**src/rtl/gen_senales_bus_pkg.sv**
```systemverilog
// Shared definitions for the RTC parallel-port bus-cycle generator: state encoding,
// mode constants and default phase lengths.
package gen_senales_bus_pkg;

   typedef enum logic [2:0] {
      IDLE  = 3'd0,
      A_SU  = 3'd1,
      A_STB = 3'd2,
      A_HLD = 3'd3,
      D_SU  = 3'd4,
      D_STB = 3'd5,
      D_HLD = 3'd6,
      GAP   = 3'd7
   } estado_t;

   localparam logic [1:0] MODO_LEER = 2'b01;
   localparam logic [1:0] MODO_ESCR = 2'b10;

   localparam int DEF_T_SU  = 1;
   localparam int DEF_T_STB = 4;
   localparam int DEF_T_HLD = 1;
   localparam int DEF_T_GAP = 2;
   localparam int DEF_CW    = 4;
   localparam int DEF_AW    = 4;

   function automatic logic modo_valido(input logic [1:0] m);
      return (m == MODO_LEER) || (m == MODO_ESCR);
   endfunction

   // Fixed phase order inside one register cycle.
   function automatic estado_t sig_fase(input estado_t s);
      case (s)
         A_SU:    return A_STB;
         A_STB:   return A_HLD;
         A_HLD:   return D_SU;
         D_SU:    return D_STB;
         D_STB:   return D_HLD;
         D_HLD:   return GAP;
         default: return IDLE;
      endcase
   endfunction

endpackage

```
**src/rtl/gen_senales_bus_if.sv**
```systemverilog
// Request/handshake and bus-strobe bundle between the control FSM (master) and the
// bus-cycle generator (slave).
interface gen_senales_bus_if #(parameter int AW = 4);
   logic          start;
   logic [1:0]    mode;
   logic [7:0]    base_addr;
   logic [AW-1:0] count;
   logic          abort;
   logic          busy;
   logic          done;
   logic          CS;
   logic          RD;
   logic          WR;
   logic          A_D;
   logic          drive_en;
   logic [7:0]    sel_addr;
   logic [AW-1:0] idx;
   logic          LE;

   modport master (
      output start, mode, base_addr, count, abort,
      input  busy, done, CS, RD, WR, A_D, drive_en, sel_addr, idx, LE
   );

   modport slave (
      input  start, mode, base_addr, count, abort,
      output busy, done, CS, RD, WR, A_D, drive_en, sel_addr, idx, LE
   );
endinterface

```
**src/rtl/gen_fase_cnt.sv**
```systemverilog
// Loadable down-counter timing each bus phase; tc flags the last cycle of a phase and
// tc_nx tells whether the coming cycle will be a last cycle.
module gen_fase_cnt #(
   parameter int CW = 4
) (
   input  logic          reloj,
   input  logic          resetM,
   input  logic          load,
   input  logic [CW-1:0] load_val,
   output logic          tc,
   output logic          tc_nx
);
   logic [CW-1:0] cnt_r;
   logic [CW-1:0] cnt_nx_s;

   // Next count: reload on phase entry, otherwise count down and hold at zero.
   always_comb begin
      cnt_nx_s = cnt_r;
      if (load) begin
         cnt_nx_s = load_val;
      end else if (cnt_r != {CW{1'b0}}) begin
         cnt_nx_s = cnt_r - {{(CW-1){1'b0}}, 1'b1};
      end else begin
         cnt_nx_s = cnt_r;
      end
   end

   // Counter register.
   always_ff @(posedge reloj or negedge resetM) begin
      if (!resetM) begin
         cnt_r <= {CW{1'b0}};
      end else begin
         cnt_r <= cnt_nx_s;
      end
   end

   assign tc    = (cnt_r == {CW{1'b0}});
   assign tc_nx = (cnt_nx_s == {CW{1'b0}});
endmodule

```
**src/rtl/gen_senales_bus.sv**
```systemverilog
// Bus-cycle generator for the RTC multiplexed address/data port: CS/RD/WR/A_D strobe
// sequences for single or burst register accesses, with busy/done handshake and abort.
module gen_senales_bus
   import gen_senales_bus_pkg::*;
#(
   parameter int T_SU  = DEF_T_SU,
   parameter int T_STB = DEF_T_STB,
   parameter int T_HLD = DEF_T_HLD,
   parameter int T_GAP = DEF_T_GAP,
   parameter int CW    = DEF_CW,
   parameter int AW    = DEF_AW
) (
   input logic              reloj,
   input logic              resetM,
   gen_senales_bus_if.slave bus
);
   estado_t       state_r, state_nx_s;
   logic [1:0]    mode_r, mode_nx_s;
   logic [7:0]    base_r, base_nx_s;
   logic [AW-1:0] count_r, count_nx_s;
   logic [AW-1:0] idx_r, idx_nx_s;
   logic          abort_r, abort_nx_s;
   logic          accept_s, last_reg_s, tc_s, tc_nx_s, load_s;
   logic [CW-1:0] load_val_s;

   logic          cs_r, rd_r, wr_r, a_d_r, drive_en_r, le_r, busy_r, done_r;
   logic [7:0]    sel_addr_r;
   logic          cs_nx_s, rd_nx_s, wr_nx_s, a_d_nx_s, drive_en_nx_s, le_nx_s;
   logic          busy_nx_s, done_nx_s;
   logic [7:0]    sel_addr_nx_s;
   logic          leer_s, escr_s;

   assign accept_s   = (state_r == IDLE) && bus.start && modo_valido(bus.mode);
   assign last_reg_s = (idx_r == count_r) || abort_r;

   gen_fase_cnt #(.CW(CW)) u_fase_cnt (
      .reloj    (reloj),
      .resetM   (resetM),
      .load     (load_s),
      .load_val (load_val_s),
      .tc       (tc_s),
      .tc_nx    (tc_nx_s)
   );

   // State register.
   always_ff @(posedge reloj or negedge resetM) begin
      if (!resetM) begin
         state_r <= IDLE;
      end else begin
         state_r <= state_nx_s;
      end
   end

   // Next-state logic; an abort in GAP's last cycle re-runs GAP so done can still pulse.
   always_comb begin
      state_nx_s = state_r;
      case (state_r)
         IDLE: begin
            if (accept_s) state_nx_s = A_SU;
            else          state_nx_s = IDLE;
         end
         GAP: begin
            if (!tc_s)           state_nx_s = GAP;
            else if (last_reg_s) state_nx_s = IDLE;
            else if (bus.abort)  state_nx_s = GAP;
            else                 state_nx_s = A_SU;
         end
         default: begin
            if (bus.abort) state_nx_s = GAP;
            else if (tc_s) state_nx_s = sig_fase(state_r);
            else           state_nx_s = state_r;
         end
      endcase
   end

   // Transaction context, burst index and phase-counter reload.
   always_comb begin
      mode_nx_s  = mode_r;
      base_nx_s  = base_r;
      count_nx_s = count_r;
      idx_nx_s   = idx_r;
      if (accept_s) begin
         mode_nx_s  = bus.mode;
         base_nx_s  = bus.base_addr;
         count_nx_s = bus.count;
         idx_nx_s   = {AW{1'b0}};
      end else if ((state_r == GAP) && (state_nx_s == A_SU)) begin
         idx_nx_s = idx_r + {{(AW-1){1'b0}}, 1'b1};
      end else begin
         idx_nx_s = idx_r;
      end
      abort_nx_s = (state_r != IDLE) && (state_nx_s != IDLE) && (abort_r || bus.abort);
      load_s     = tc_s || (state_nx_s != state_r);
      case (state_nx_s)
         A_SU, D_SU:   load_val_s = CW'(T_SU - 1);
         A_STB, D_STB: load_val_s = CW'(T_STB - 1);
         A_HLD, D_HLD: load_val_s = CW'(T_HLD - 1);
         GAP:          load_val_s = CW'(T_GAP - 1);
         default:      load_val_s = {CW{1'b0}};
      endcase
   end

   // Context registers.
   always_ff @(posedge reloj or negedge resetM) begin
      if (!resetM) begin
         mode_r  <= 2'b00;
         base_r  <= 8'h00;
         count_r <= {AW{1'b0}};
         idx_r   <= {AW{1'b0}};
         abort_r <= 1'b0;
      end else begin
         mode_r  <= mode_nx_s;
         base_r  <= base_nx_s;
         count_r <= count_nx_s;
         idx_r   <= idx_nx_s;
         abort_r <= abort_nx_s;
      end
   end

   assign leer_s = (mode_nx_s == MODO_LEER);
   assign escr_s = (mode_nx_s == MODO_ESCR);

   // Output decode from the next state, so the registered strobes line up with state_r.
   always_comb begin
      cs_nx_s       = 1'b1;
      rd_nx_s       = 1'b1;
      wr_nx_s       = 1'b1;
      a_d_nx_s      = 1'b1;
      drive_en_nx_s = 1'b0;
      le_nx_s       = 1'b0;
      case (state_nx_s)
         A_SU, A_HLD: begin
            cs_nx_s       = 1'b0;
            a_d_nx_s      = 1'b0;
            drive_en_nx_s = 1'b1;
         end
         A_STB: begin
            cs_nx_s       = 1'b0;
            a_d_nx_s      = 1'b0;
            drive_en_nx_s = 1'b1;
            wr_nx_s       = 1'b0;
         end
         D_SU, D_HLD: begin
            cs_nx_s       = 1'b0;
            drive_en_nx_s = escr_s;
         end
         D_STB: begin
            cs_nx_s       = 1'b0;
            drive_en_nx_s = escr_s;
            rd_nx_s       = !leer_s;
            wr_nx_s       = !escr_s;
            le_nx_s       = leer_s && tc_nx_s;
         end
         default: begin
            cs_nx_s = 1'b1;
         end
      endcase
      busy_nx_s     = (state_nx_s != IDLE);
      done_nx_s     = (state_nx_s == GAP) && tc_nx_s && ((idx_nx_s == count_nx_s) || abort_nx_s);
      sel_addr_nx_s = base_nx_s + 8'(idx_nx_s);
   end

   // Output registers keep the strobes glitch-free.
   always_ff @(posedge reloj or negedge resetM) begin
      if (!resetM) begin
         cs_r       <= 1'b1;
         rd_r       <= 1'b1;
         wr_r       <= 1'b1;
         a_d_r      <= 1'b1;
         drive_en_r <= 1'b0;
         le_r       <= 1'b0;
         busy_r     <= 1'b0;
         done_r     <= 1'b0;
         sel_addr_r <= 8'h00;
      end else begin
         cs_r       <= cs_nx_s;
         rd_r       <= rd_nx_s;
         wr_r       <= wr_nx_s;
         a_d_r      <= a_d_nx_s;
         drive_en_r <= drive_en_nx_s;
         le_r       <= le_nx_s;
         busy_r     <= busy_nx_s;
         done_r     <= done_nx_s;
         sel_addr_r <= sel_addr_nx_s;
      end
   end

   assign bus.CS       = cs_r;
   assign bus.RD       = rd_r;
   assign bus.WR       = wr_r;
   assign bus.A_D      = a_d_r;
   assign bus.drive_en = drive_en_r;
   assign bus.LE       = le_r;
   assign bus.busy     = busy_r;
   assign bus.done     = done_r;
   assign bus.sel_addr = sel_addr_r;
   assign bus.idx      = idx_r;
endmodule

```
**src/flat_wrapper.sv**
```systemverilog
// flat-port wrapper written by rule: the top's interface ports become plain ports
module gen_senales_bus_flat import gen_senales_bus_pkg::*;
#(
   parameter int T_SU  = DEF_T_SU,
   parameter int T_STB = DEF_T_STB,
   parameter int T_HLD = DEF_T_HLD,
   parameter int T_GAP = DEF_T_GAP,
   parameter int CW    = DEF_CW,
   parameter int AW    = DEF_AW
)
  (reloj, resetM, bus_start, bus_mode, bus_base_addr, bus_count, bus_abort, bus_busy, bus_done, bus_CS, bus_RD, bus_WR, bus_A_D, bus_drive_en, bus_sel_addr, bus_idx, bus_LE);
  gen_senales_bus_if #(.AW(AW)) bus_i ();
  input logic reloj;
  input logic resetM;
  input wire logic [$bits(bus_i.start)-1:0] bus_start;
  input wire logic [$bits(bus_i.mode)-1:0] bus_mode;
  input wire logic [$bits(bus_i.base_addr)-1:0] bus_base_addr;
  input wire logic [$bits(bus_i.count)-1:0] bus_count;
  input wire logic [$bits(bus_i.abort)-1:0] bus_abort;
  output wire logic [$bits(bus_i.busy)-1:0] bus_busy;
  output wire logic [$bits(bus_i.done)-1:0] bus_done;
  output wire logic [$bits(bus_i.CS)-1:0] bus_CS;
  output wire logic [$bits(bus_i.RD)-1:0] bus_RD;
  output wire logic [$bits(bus_i.WR)-1:0] bus_WR;
  output wire logic [$bits(bus_i.A_D)-1:0] bus_A_D;
  output wire logic [$bits(bus_i.drive_en)-1:0] bus_drive_en;
  output wire logic [$bits(bus_i.sel_addr)-1:0] bus_sel_addr;
  output wire logic [$bits(bus_i.idx)-1:0] bus_idx;
  output wire logic [$bits(bus_i.LE)-1:0] bus_LE;
  assign bus_i.start = bus_start;
  assign bus_i.mode = bus_mode;
  assign bus_i.base_addr = bus_base_addr;
  assign bus_i.count = bus_count;
  assign bus_i.abort = bus_abort;
  assign bus_busy = bus_i.busy;
  assign bus_done = bus_i.done;
  assign bus_CS = bus_i.CS;
  assign bus_RD = bus_i.RD;
  assign bus_WR = bus_i.WR;
  assign bus_A_D = bus_i.A_D;
  assign bus_drive_en = bus_i.drive_en;
  assign bus_sel_addr = bus_i.sel_addr;
  assign bus_idx = bus_i.idx;
  assign bus_LE = bus_i.LE;
  gen_senales_bus #(.T_SU(T_SU), .T_STB(T_STB), .T_HLD(T_HLD), .T_GAP(T_GAP), .CW(CW), .AW(AW)) u_core (.reloj(reloj), .resetM(resetM), .bus(bus_i));
endmodule
```
**config.mk**
```make
export PLATFORM = ihp-sg13g2
export DESIGN_NAME = gen_senales_bus_flat
export DESIGN_NICKNAME = d
export VERILOG_FILES = /design/src/rtl/gen_senales_bus_pkg.sv /design/src/rtl/gen_senales_bus_if.sv /design/src/rtl/gen_fase_cnt.sv /design/src/rtl/gen_senales_bus.sv /design/src/flat_wrapper.sv
export SDC_FILE = /design/constraint.sdc
export NUM_CORES = 1
export LEC_CHECK = 0
export ABC_AREA = 1
export BUFFER_PORTS_ARGS = -buffer_cell sg13g2_buf_1
export CORE_MARGIN = 20
export CORE_UTILIZATION = 35
export CTS_CLUSTER_DIAMETER = 80
export CTS_CLUSTER_SIZE = 8
export DETAILED_ROUTE_END_ITERATION = 10
export GPL_TIMING_DRIVEN = 1
export HOLD_SLACK_MARGIN = 0.02
export PLACE_DENSITY = 0.53
export SYNTH_ARGS = -nofsm -noshare
export SYNTH_HDL_FRONTEND = slang
export SYNTH_SLANG_ARGS = --single-unit
```
**constraint.sdc**
```tcl
create_clock -name reloj -period 2.6 [get_ports reloj]
set_clock_uncertainty 0.05 [all_clocks]
set_input_delay 0.52 -clock reloj [delete_from_list [all_inputs] [get_ports reloj]]
set_output_delay 0.52 -clock reloj [all_outputs]
set_load 0.005 [all_outputs]
```
* Word level (Yosys, flattened, before mapping)
Index checks and enable logic that the tools add are counted.
** Operators by class
- Add/sub/neg operators :: 3
- $mul :: 0
- Div/mod/pow operators :: 0
- Magnitude comparators :: 0
- Equal/unequal tests :: 21
- Shifts and indexed selects :: 0
- Multiplexer cells :: 22
- Bitwise gates (word level) :: 0
- Reduce and logical (&&, ||, !) cells :: 25
** Operators with widths (number)
- equality test 3 bit, second input constant :: 8
- two-way mux 4 bit :: 5
- one-hot mux 3 bit (6 select lines) :: 1
- two-way mux 3 bit :: 5
- equality test 3 x 2 -> 1 bit, second input constant :: 4
- adder 8 x 4 -> 8 bit :: 1
- equality test 4 bit :: 2
- logical AND 1 bit :: 8
- logical NOT 4 bit :: 2
- two-way mux 8 bit :: 1
- equality test 3 x 1 -> 1 bit, second input constant :: 2
- one-hot mux 3 bit (2 select lines) :: 1
- nonzero test 3 bit :: 2
- OR reduction 3 bit :: 2
- OR reduction 6 bit :: 1
- logical OR 1 bit :: 5
- two-way mux 1 bit :: 5
- adder 4 x 1 -> 4 bit, second input constant :: 1
- equality test 2 x 1 -> 1 bit, second input constant :: 2
- equality test 2 bit, second input constant :: 2
- one-hot mux 1 bit (2 select lines) :: 2
- one-hot mux 2 bit (2 select lines) :: 1
- nonzero test 4 bit :: 1
- subtractor 4 x 1 -> 4 bit, second input constant :: 1
- 5 further kinds :: 6
** Word-level totals
- Register bits :: 42
- Latch bits :: 0
- Memory bits (writable) :: 0
- Bits in read-only memories :: 0
- Bits of input ports :: 18
- Output and inout bits :: 20
- Word-level logic and storage cells :: 87
- Memories kept :: 0

* Depth between registers and ports, before layout
- Depth after elaboration :: 12
- Gate-level depth with buffers :: 22
- Gate-level depth less buffers :: 22

* Hierarchy
A second synthesis with hierarchy kept.
** Second synthesis, totals
- Cell total of the unflattened synthesis :: 233
- Area total of the unflattened synthesis :: 3804.8 um^2
** Modules (own cells, without submodules)
- gen_senales_bus :: instances 1, cells an instance 202, area each 3371.2 um^2, sequential area each 1861.6 um^2
- gen_fase_cnt :: instances 1, cells an instance 31, area each 433.6 um^2, sequential area each 196.0 um^2

* Least setup slack after synthesis
Ideal clock, no wire load.
- Path kind :: in2reg
- From :: in bus_mode[0]
- To :: reg u_core.sel_addr_r[7] (netlist: u_core.bus.sel_addr[7])
- Library setup time :: 0.120 ns
- Data arrival time :: 1.905 ns
- Required time :: 2.430 ns
- Setup slack :: 0.525 ns
- Stages on the path :: 17
- Path buffers :: 0
- Cell sequence :: xnor2_1 > nor2_2 > inv_1 > nand2_1 > nor2b_1 > nor2_2 > nand4_1 > nand2_1 > nand3_1 > xnor2_1 > nand2_1 > nand2_1 > nand2_1 > nand2_2 > nand4_1 > nand2_1 > nand2_1
** On the way
- Word-level cells in the longest chain between the ends :: 10
- Elaborated cells between the ends (all ways) :: 12
- Those cells by class :: 1 x add/sub; 3 x eq/ne; 5 x mux; 3 x reduce/logical
** RTL lines
- start, declared :: RTL line flat_wrapper.sv:16 : input wire logic [$bits(bus_i.mode)-1:0] bus_mode;
- equality test 2 x 1 -> 1 bit or equality test 2 bit (tied branches) :: RTL line gen_senales_bus_pkg.sv:27 : return (m == MODO_LEER) || (m == MODO_ESCR);
- logical OR 1 bit (*) :: RTL line gen_senales_bus_pkg.sv:27
- logical AND 1 bit (*) :: RTL line gen_senales_bus.sv:33 : assign accept_s = (state_r == IDLE) && bus.start && modo_valido(bus.mode);
- two-way mux 1 bit :: RTL line gen_senales_bus.sv:59 : if (accept_s) state_nx_s = A_SU;
- one-hot mux 3 bit (2 select lines) :: RTL line gen_senales_bus.sv:57 : case (state_r)
- equality test 3 x 1 -> 1 bit :: RTL line gen_senales_bus.sv:87 : end else if ((state_r == GAP) && (state_nx_s == A_SU)) begin
- logical AND 1 bit :: RTL line gen_senales_bus.sv:87
- two-way mux 4 bit :: RTL line gen_senales_bus.sv:87
- two-way mux 4 bit :: RTL line gen_senales_bus.sv:82 : if (accept_s) begin
- adder 8 x 4 -> 8 bit (*) :: RTL line gen_senales_bus.sv:160 : sel_addr_nx_s = base_nx_s + 8'(idx_nx_s);
- via u_core.sel_addr_nx_s[7] :: RTL line gen_senales_bus.sv:30 : logic [7:0] sel_addr_nx_s;
- end signal, assigned :: RTL line gen_senales_bus.sv:184 : sel_addr_r <= sel_addr_nx_s;
- end, declared :: RTL line gen_senales_bus.sv:27 : logic [7:0] sel_addr_r;
Mark *: on every way through the listed nets, which the timed path passes. The rest lies on a longest branch.

* Worst setup path in the final report
- From :: reg u_core.state_r[1]
- To :: reg u_core.sel_addr_r[7] (netlist: u_core.bus.sel_addr[7])
** On the way
- Word-level cells in the longest chain between the ends :: 10
- Elaborated cells between the ends (all ways) :: 21
- Those cells by class :: 1 x add/sub; 8 x eq/ne; 8 x mux; 4 x reduce/logical
** RTL lines
- start, declared :: RTL line gen_senales_bus.sv:17 : estado_t state_r, state_nx_s;
- start signal, assigned :: RTL line gen_senales_bus.sv:50 : state_r <= state_nx_s;
- equality test 3 bit (tied with other cells) :: RTL line gen_senales_bus_pkg.sv:32 : case (s)
- one-hot mux 3 bit (6 select lines) :: RTL line gen_senales_bus_pkg.sv:32
- two-way mux 3 bit :: RTL line gen_senales_bus.sv:70 : else if (tc_s) state_nx_s = sig_fase(state_r);
- two-way mux 3 bit :: RTL line gen_senales_bus.sv:69 : if (bus.abort) state_nx_s = GAP;
- one-hot mux 3 bit (2 select lines) (*) :: RTL line gen_senales_bus.sv:57
- via u_core.state_nx_s[2] :: RTL line gen_senales_bus.sv:17
- equality test 3 x 1 -> 1 bit (*) :: RTL line gen_senales_bus.sv:87
- logical AND 1 bit (*) :: RTL line gen_senales_bus.sv:87
- two-way mux 4 bit (*) :: RTL line gen_senales_bus.sv:87
- two-way mux 4 bit (*) :: RTL line gen_senales_bus.sv:82
- adder 8 x 4 -> 8 bit (*) :: RTL line gen_senales_bus.sv:160
- via u_core.sel_addr_nx_s[7] :: RTL line gen_senales_bus.sv:30
Marks and branches as above.

==> impl_results.md <==
- WL final: roughly 6400 µm
- Clock Path Buffers: 2
- First-pass DRT Iterations: 4
- Post-CTS Setup Bufs: 0
- Worst-Skew Late Latency: between 0.2 and 0.25 ns
- CP startpoint kind: flop
- Max-fanout violation count: 0
- CTS tree: done
- First-pass GRT wire length: approximately 10,000 µm
- Reg clk slew, reported paths: roughly 0.05 ns
- Mean area per synthesized cell: about 16 µm²
- Tmin final: roughly 2.2 ns
- Vias: around 1,600
- Routability cong.: ~0.5
- DRT iter0 DRCs: 69
- Layout Nets: approximately 310
- Synth Flop Type: dfrbpq_1
- Die H: between 100 and 150 µm
- Tightest Hold Check Type: reg2reg
- Area contributors post-synth: dfrbpq_1, inv_1, xnor2_1
- Clock Sinks: 42
- Setup violations, final: 0
- Synth warn: 1
- Port-buffer cells: 37
- Die X: roughly 140 µm
- Post-layout util: 0.421
- Area of the multi-input gates: roughly 0.0015 mm²
- RSZ-0062 raised after global routing: false
- Outcome: finished, final reports clean
- # hold bufs at CTS: 0
- Area added between synthesis and finish: 13.1%
- Ant. Diodes: 0
- Vias/cell: between 5 and 6
- Final period util: 0.861
- Avg WL per Cell: approximately 22 µm
- Layout cell share with drive strength beyond 1: 0.110
- Post-synthesis instance total: 230
- Syn Nets: approximately 250
- Antenna viol nets, final: 0
- Rel. slew slack: 0.904
- Synthesis-stage register bit count: 42
- Most Frequent Cell on Critical Path: nand2_1
- Row count: 26
- Largest net degree at the start of global routing: 9
- Post-CTS sizing: 0
- Yosys cell types: 26
- Max-cap viol count: 0
- Most frequent cell after synthesis: dfrbpq_1
- CP required: around 2.7 ns
- Hpwl dp: roughly 5200 µm
- Core area: between 0.01 and 0.015 mm²
- Total Routing Usage GR: 0.0446
- Crit-path cells: nand2_2 > xnor2_1 > a21oi_2 > nor2_1 > a21oi_2 > nand2_2 > nor2b_2 > nand4_1 > nand2_1 > nand3_1 > xnor2_1 > nand2_1 > nand2_1 > nand2_1 > nand2_2 > nand4_1 > nand2_1 > nand2_1
- Root buffer cell: buf_4
- Register Area: between 0.002 and 0.0025 mm²
- Slowest stage cell, crit path: dfrbpq_1
- Seq/Total Area, Yosys: 0.542
- Vias in the first global route: 1,672
- DR DRC count: 0
- Share of the synthesized area in the top cell type: 0.542
- Antenna violations before repair: 0
- Final hold violations: 0
- Die area: ~0.021 mm²
- Crit Path Category: reg2reg
- Post-synth top cells: dfrbpq_1, inv_1, nand2_1
- CTS Buf Count: 9
- CTS HTree Levels: 3
- Crit end category: flop
- Well tap count: 0
- CP max stage delay: 0.27 ns
- Synth area leader: dfrbpq_1
- Fill count: 652
- Slew of the pin with the lowest slew margin: 0.241 ns
- Starting Density: 0.372
- Crit-path max FO: 7
- Max Slew Vio Count: 0
- Max frequency: 447 MHz
- Final sum of negative setup slack: 0 ns
- Grt total ovfl: 0
- Io pins: 38
- Post-Synthesis Cell Area: about 0.0038 mm²
- Critical path arrival: between 2 and 2.5 ns
## flip-flops by register name, indices dropped and copies added, names as in the netlist
register,flops
u_core.abort_r,1
u_core.base_r,8
u_core.bus.A_D,1
u_core.bus.CS,1
u_core.bus.LE,1
u_core.bus.RD,1
u_core.bus.WR,1
u_core.bus.busy,1
u_core.bus.done,1
u_core.bus.drive_en,1
u_core.bus.idx,4
u_core.bus.sel_addr,8
u_core.count_r,4
u_core.mode_r,2
u_core.state_r,3
u_core.u_fase_cnt.cnt_r,4
## routing by layer
metal   vias to the layer above  wire length, µm  global-route usage  part of all wire
Metal1                      875                -                   -                 -
Metal2                      684             3440               0.111              0.54
Metal3                        8             2940              0.0717              0.46
Metal4                        0               35                   0            0.0055
Metal5                        -                0                   0                 0
## cells in the final DEF, fill, tap and decap left out
| master | count |
|---|---|
| a21o_2 | 1 |
| a21oi_1 | 16 |
| a21oi_2 | 4 |
| a22oi_1 | 2 |
| and3_1 | 1 |
| buf_1 | 48 |
| buf_4 | 9 |
| dfrbpq_1 | 42 |
| inv_1 | 43 |
| inv_2 | 1 |
| mux2_1 | 5 |
| nand2_1 | 21 |
| nand2_2 | 9 |
| nand2b_1 | 2 |
| nand3_1 | 8 |
| nand4_1 | 2 |
| nor2_1 | 19 |
| nor2_2 | 3 |
| nor2b_1 | 14 |
| nor2b_2 | 3 |
| nor3_1 | 9 |
| nor3_2 | 2 |
| nor4_1 | 1 |
| o21ai_1 | 6 |
| xnor2_1 | 12 |
| xor2_1 | 8 |
## path summary, 6_finish.rpt
| kind | slack, ns | end | depth (start not counted) | from |
|---|---|---|---|---|
| worst min-delay path | 0.27 | u_core.u_fase_cnt.cnt_r[3] | 2 | u_core.u_fase_cnt.cnt_r[3] |
| worst min register to register | 0.27 | u_core.u_fase_cnt.cnt_r[3] | 2 | u_core.u_fase_cnt.cnt_r[3] |
| worst max-delay path | 0.36 | u_core.bus.sel_addr[7] | 18 | u_core.state_r[1] |
| min in group asynchronous | 0.50 | u_core.bus.sel_addr[3] | 1 | resetM |
| max in group asynchronous | 1.49 | u_core.bus.A_D | 3 | resetM |
| worst max register to register | 0.36 | u_core.bus.sel_addr[7] | 18 | u_core.state_r[1] |
## final cells by class
type / instances / share of cell area
inverters: 38 / 0.0486
clock inverters: 6 / 0.00761
multi-input cells: 148 / 0.352
clock buffers: 9 / 0.0305
repair buffers: 48 / 0.0812
flip-flops and latches: 42 / 0.480
## metrics by stage
step                cells  worst slack (ns)  hold WS, ns  instance area [µm²]
floorplan             230             0.525        0.237                 3790
global placement      276             0.245        0.259                 4130
detailed placement    276             0.247        0.259                 4130
CTS                   291             0.359        0.273                 4290
global route          291            0.0471        0.292                 4290
finish                291             0.361        0.268                 4290
## worst max-delay path: cells and delay by family, from the launching register on
family	cells	cell delay (ns)
AND/OR/NAND/NOR	14	1.31
XOR/XNOR	2	0.30
flip-flops	1	0.27
AO/OA/AOI/OAI	2	0.18
## cell families (layout without fill, tap and decap cells)
| group | after synthesis | after routing | share of synthesized area |
|---|---|---|---|
| flops | 42 | 42 | 0.542 |
| xor+xnor | 20 | 20 | 0.0765 |
| mux | 5 | 5 | 0.0239 |
| simple gates | 94 | 94 | 0.220 |
| compound gates | 29 | 29 | 0.0775 |
| buf+inv | 40 | 101 | 0.0593 |
Power is not shown: default switching activity piles up to over one toggle a cycle in this logic, so the estimate is an artifact.
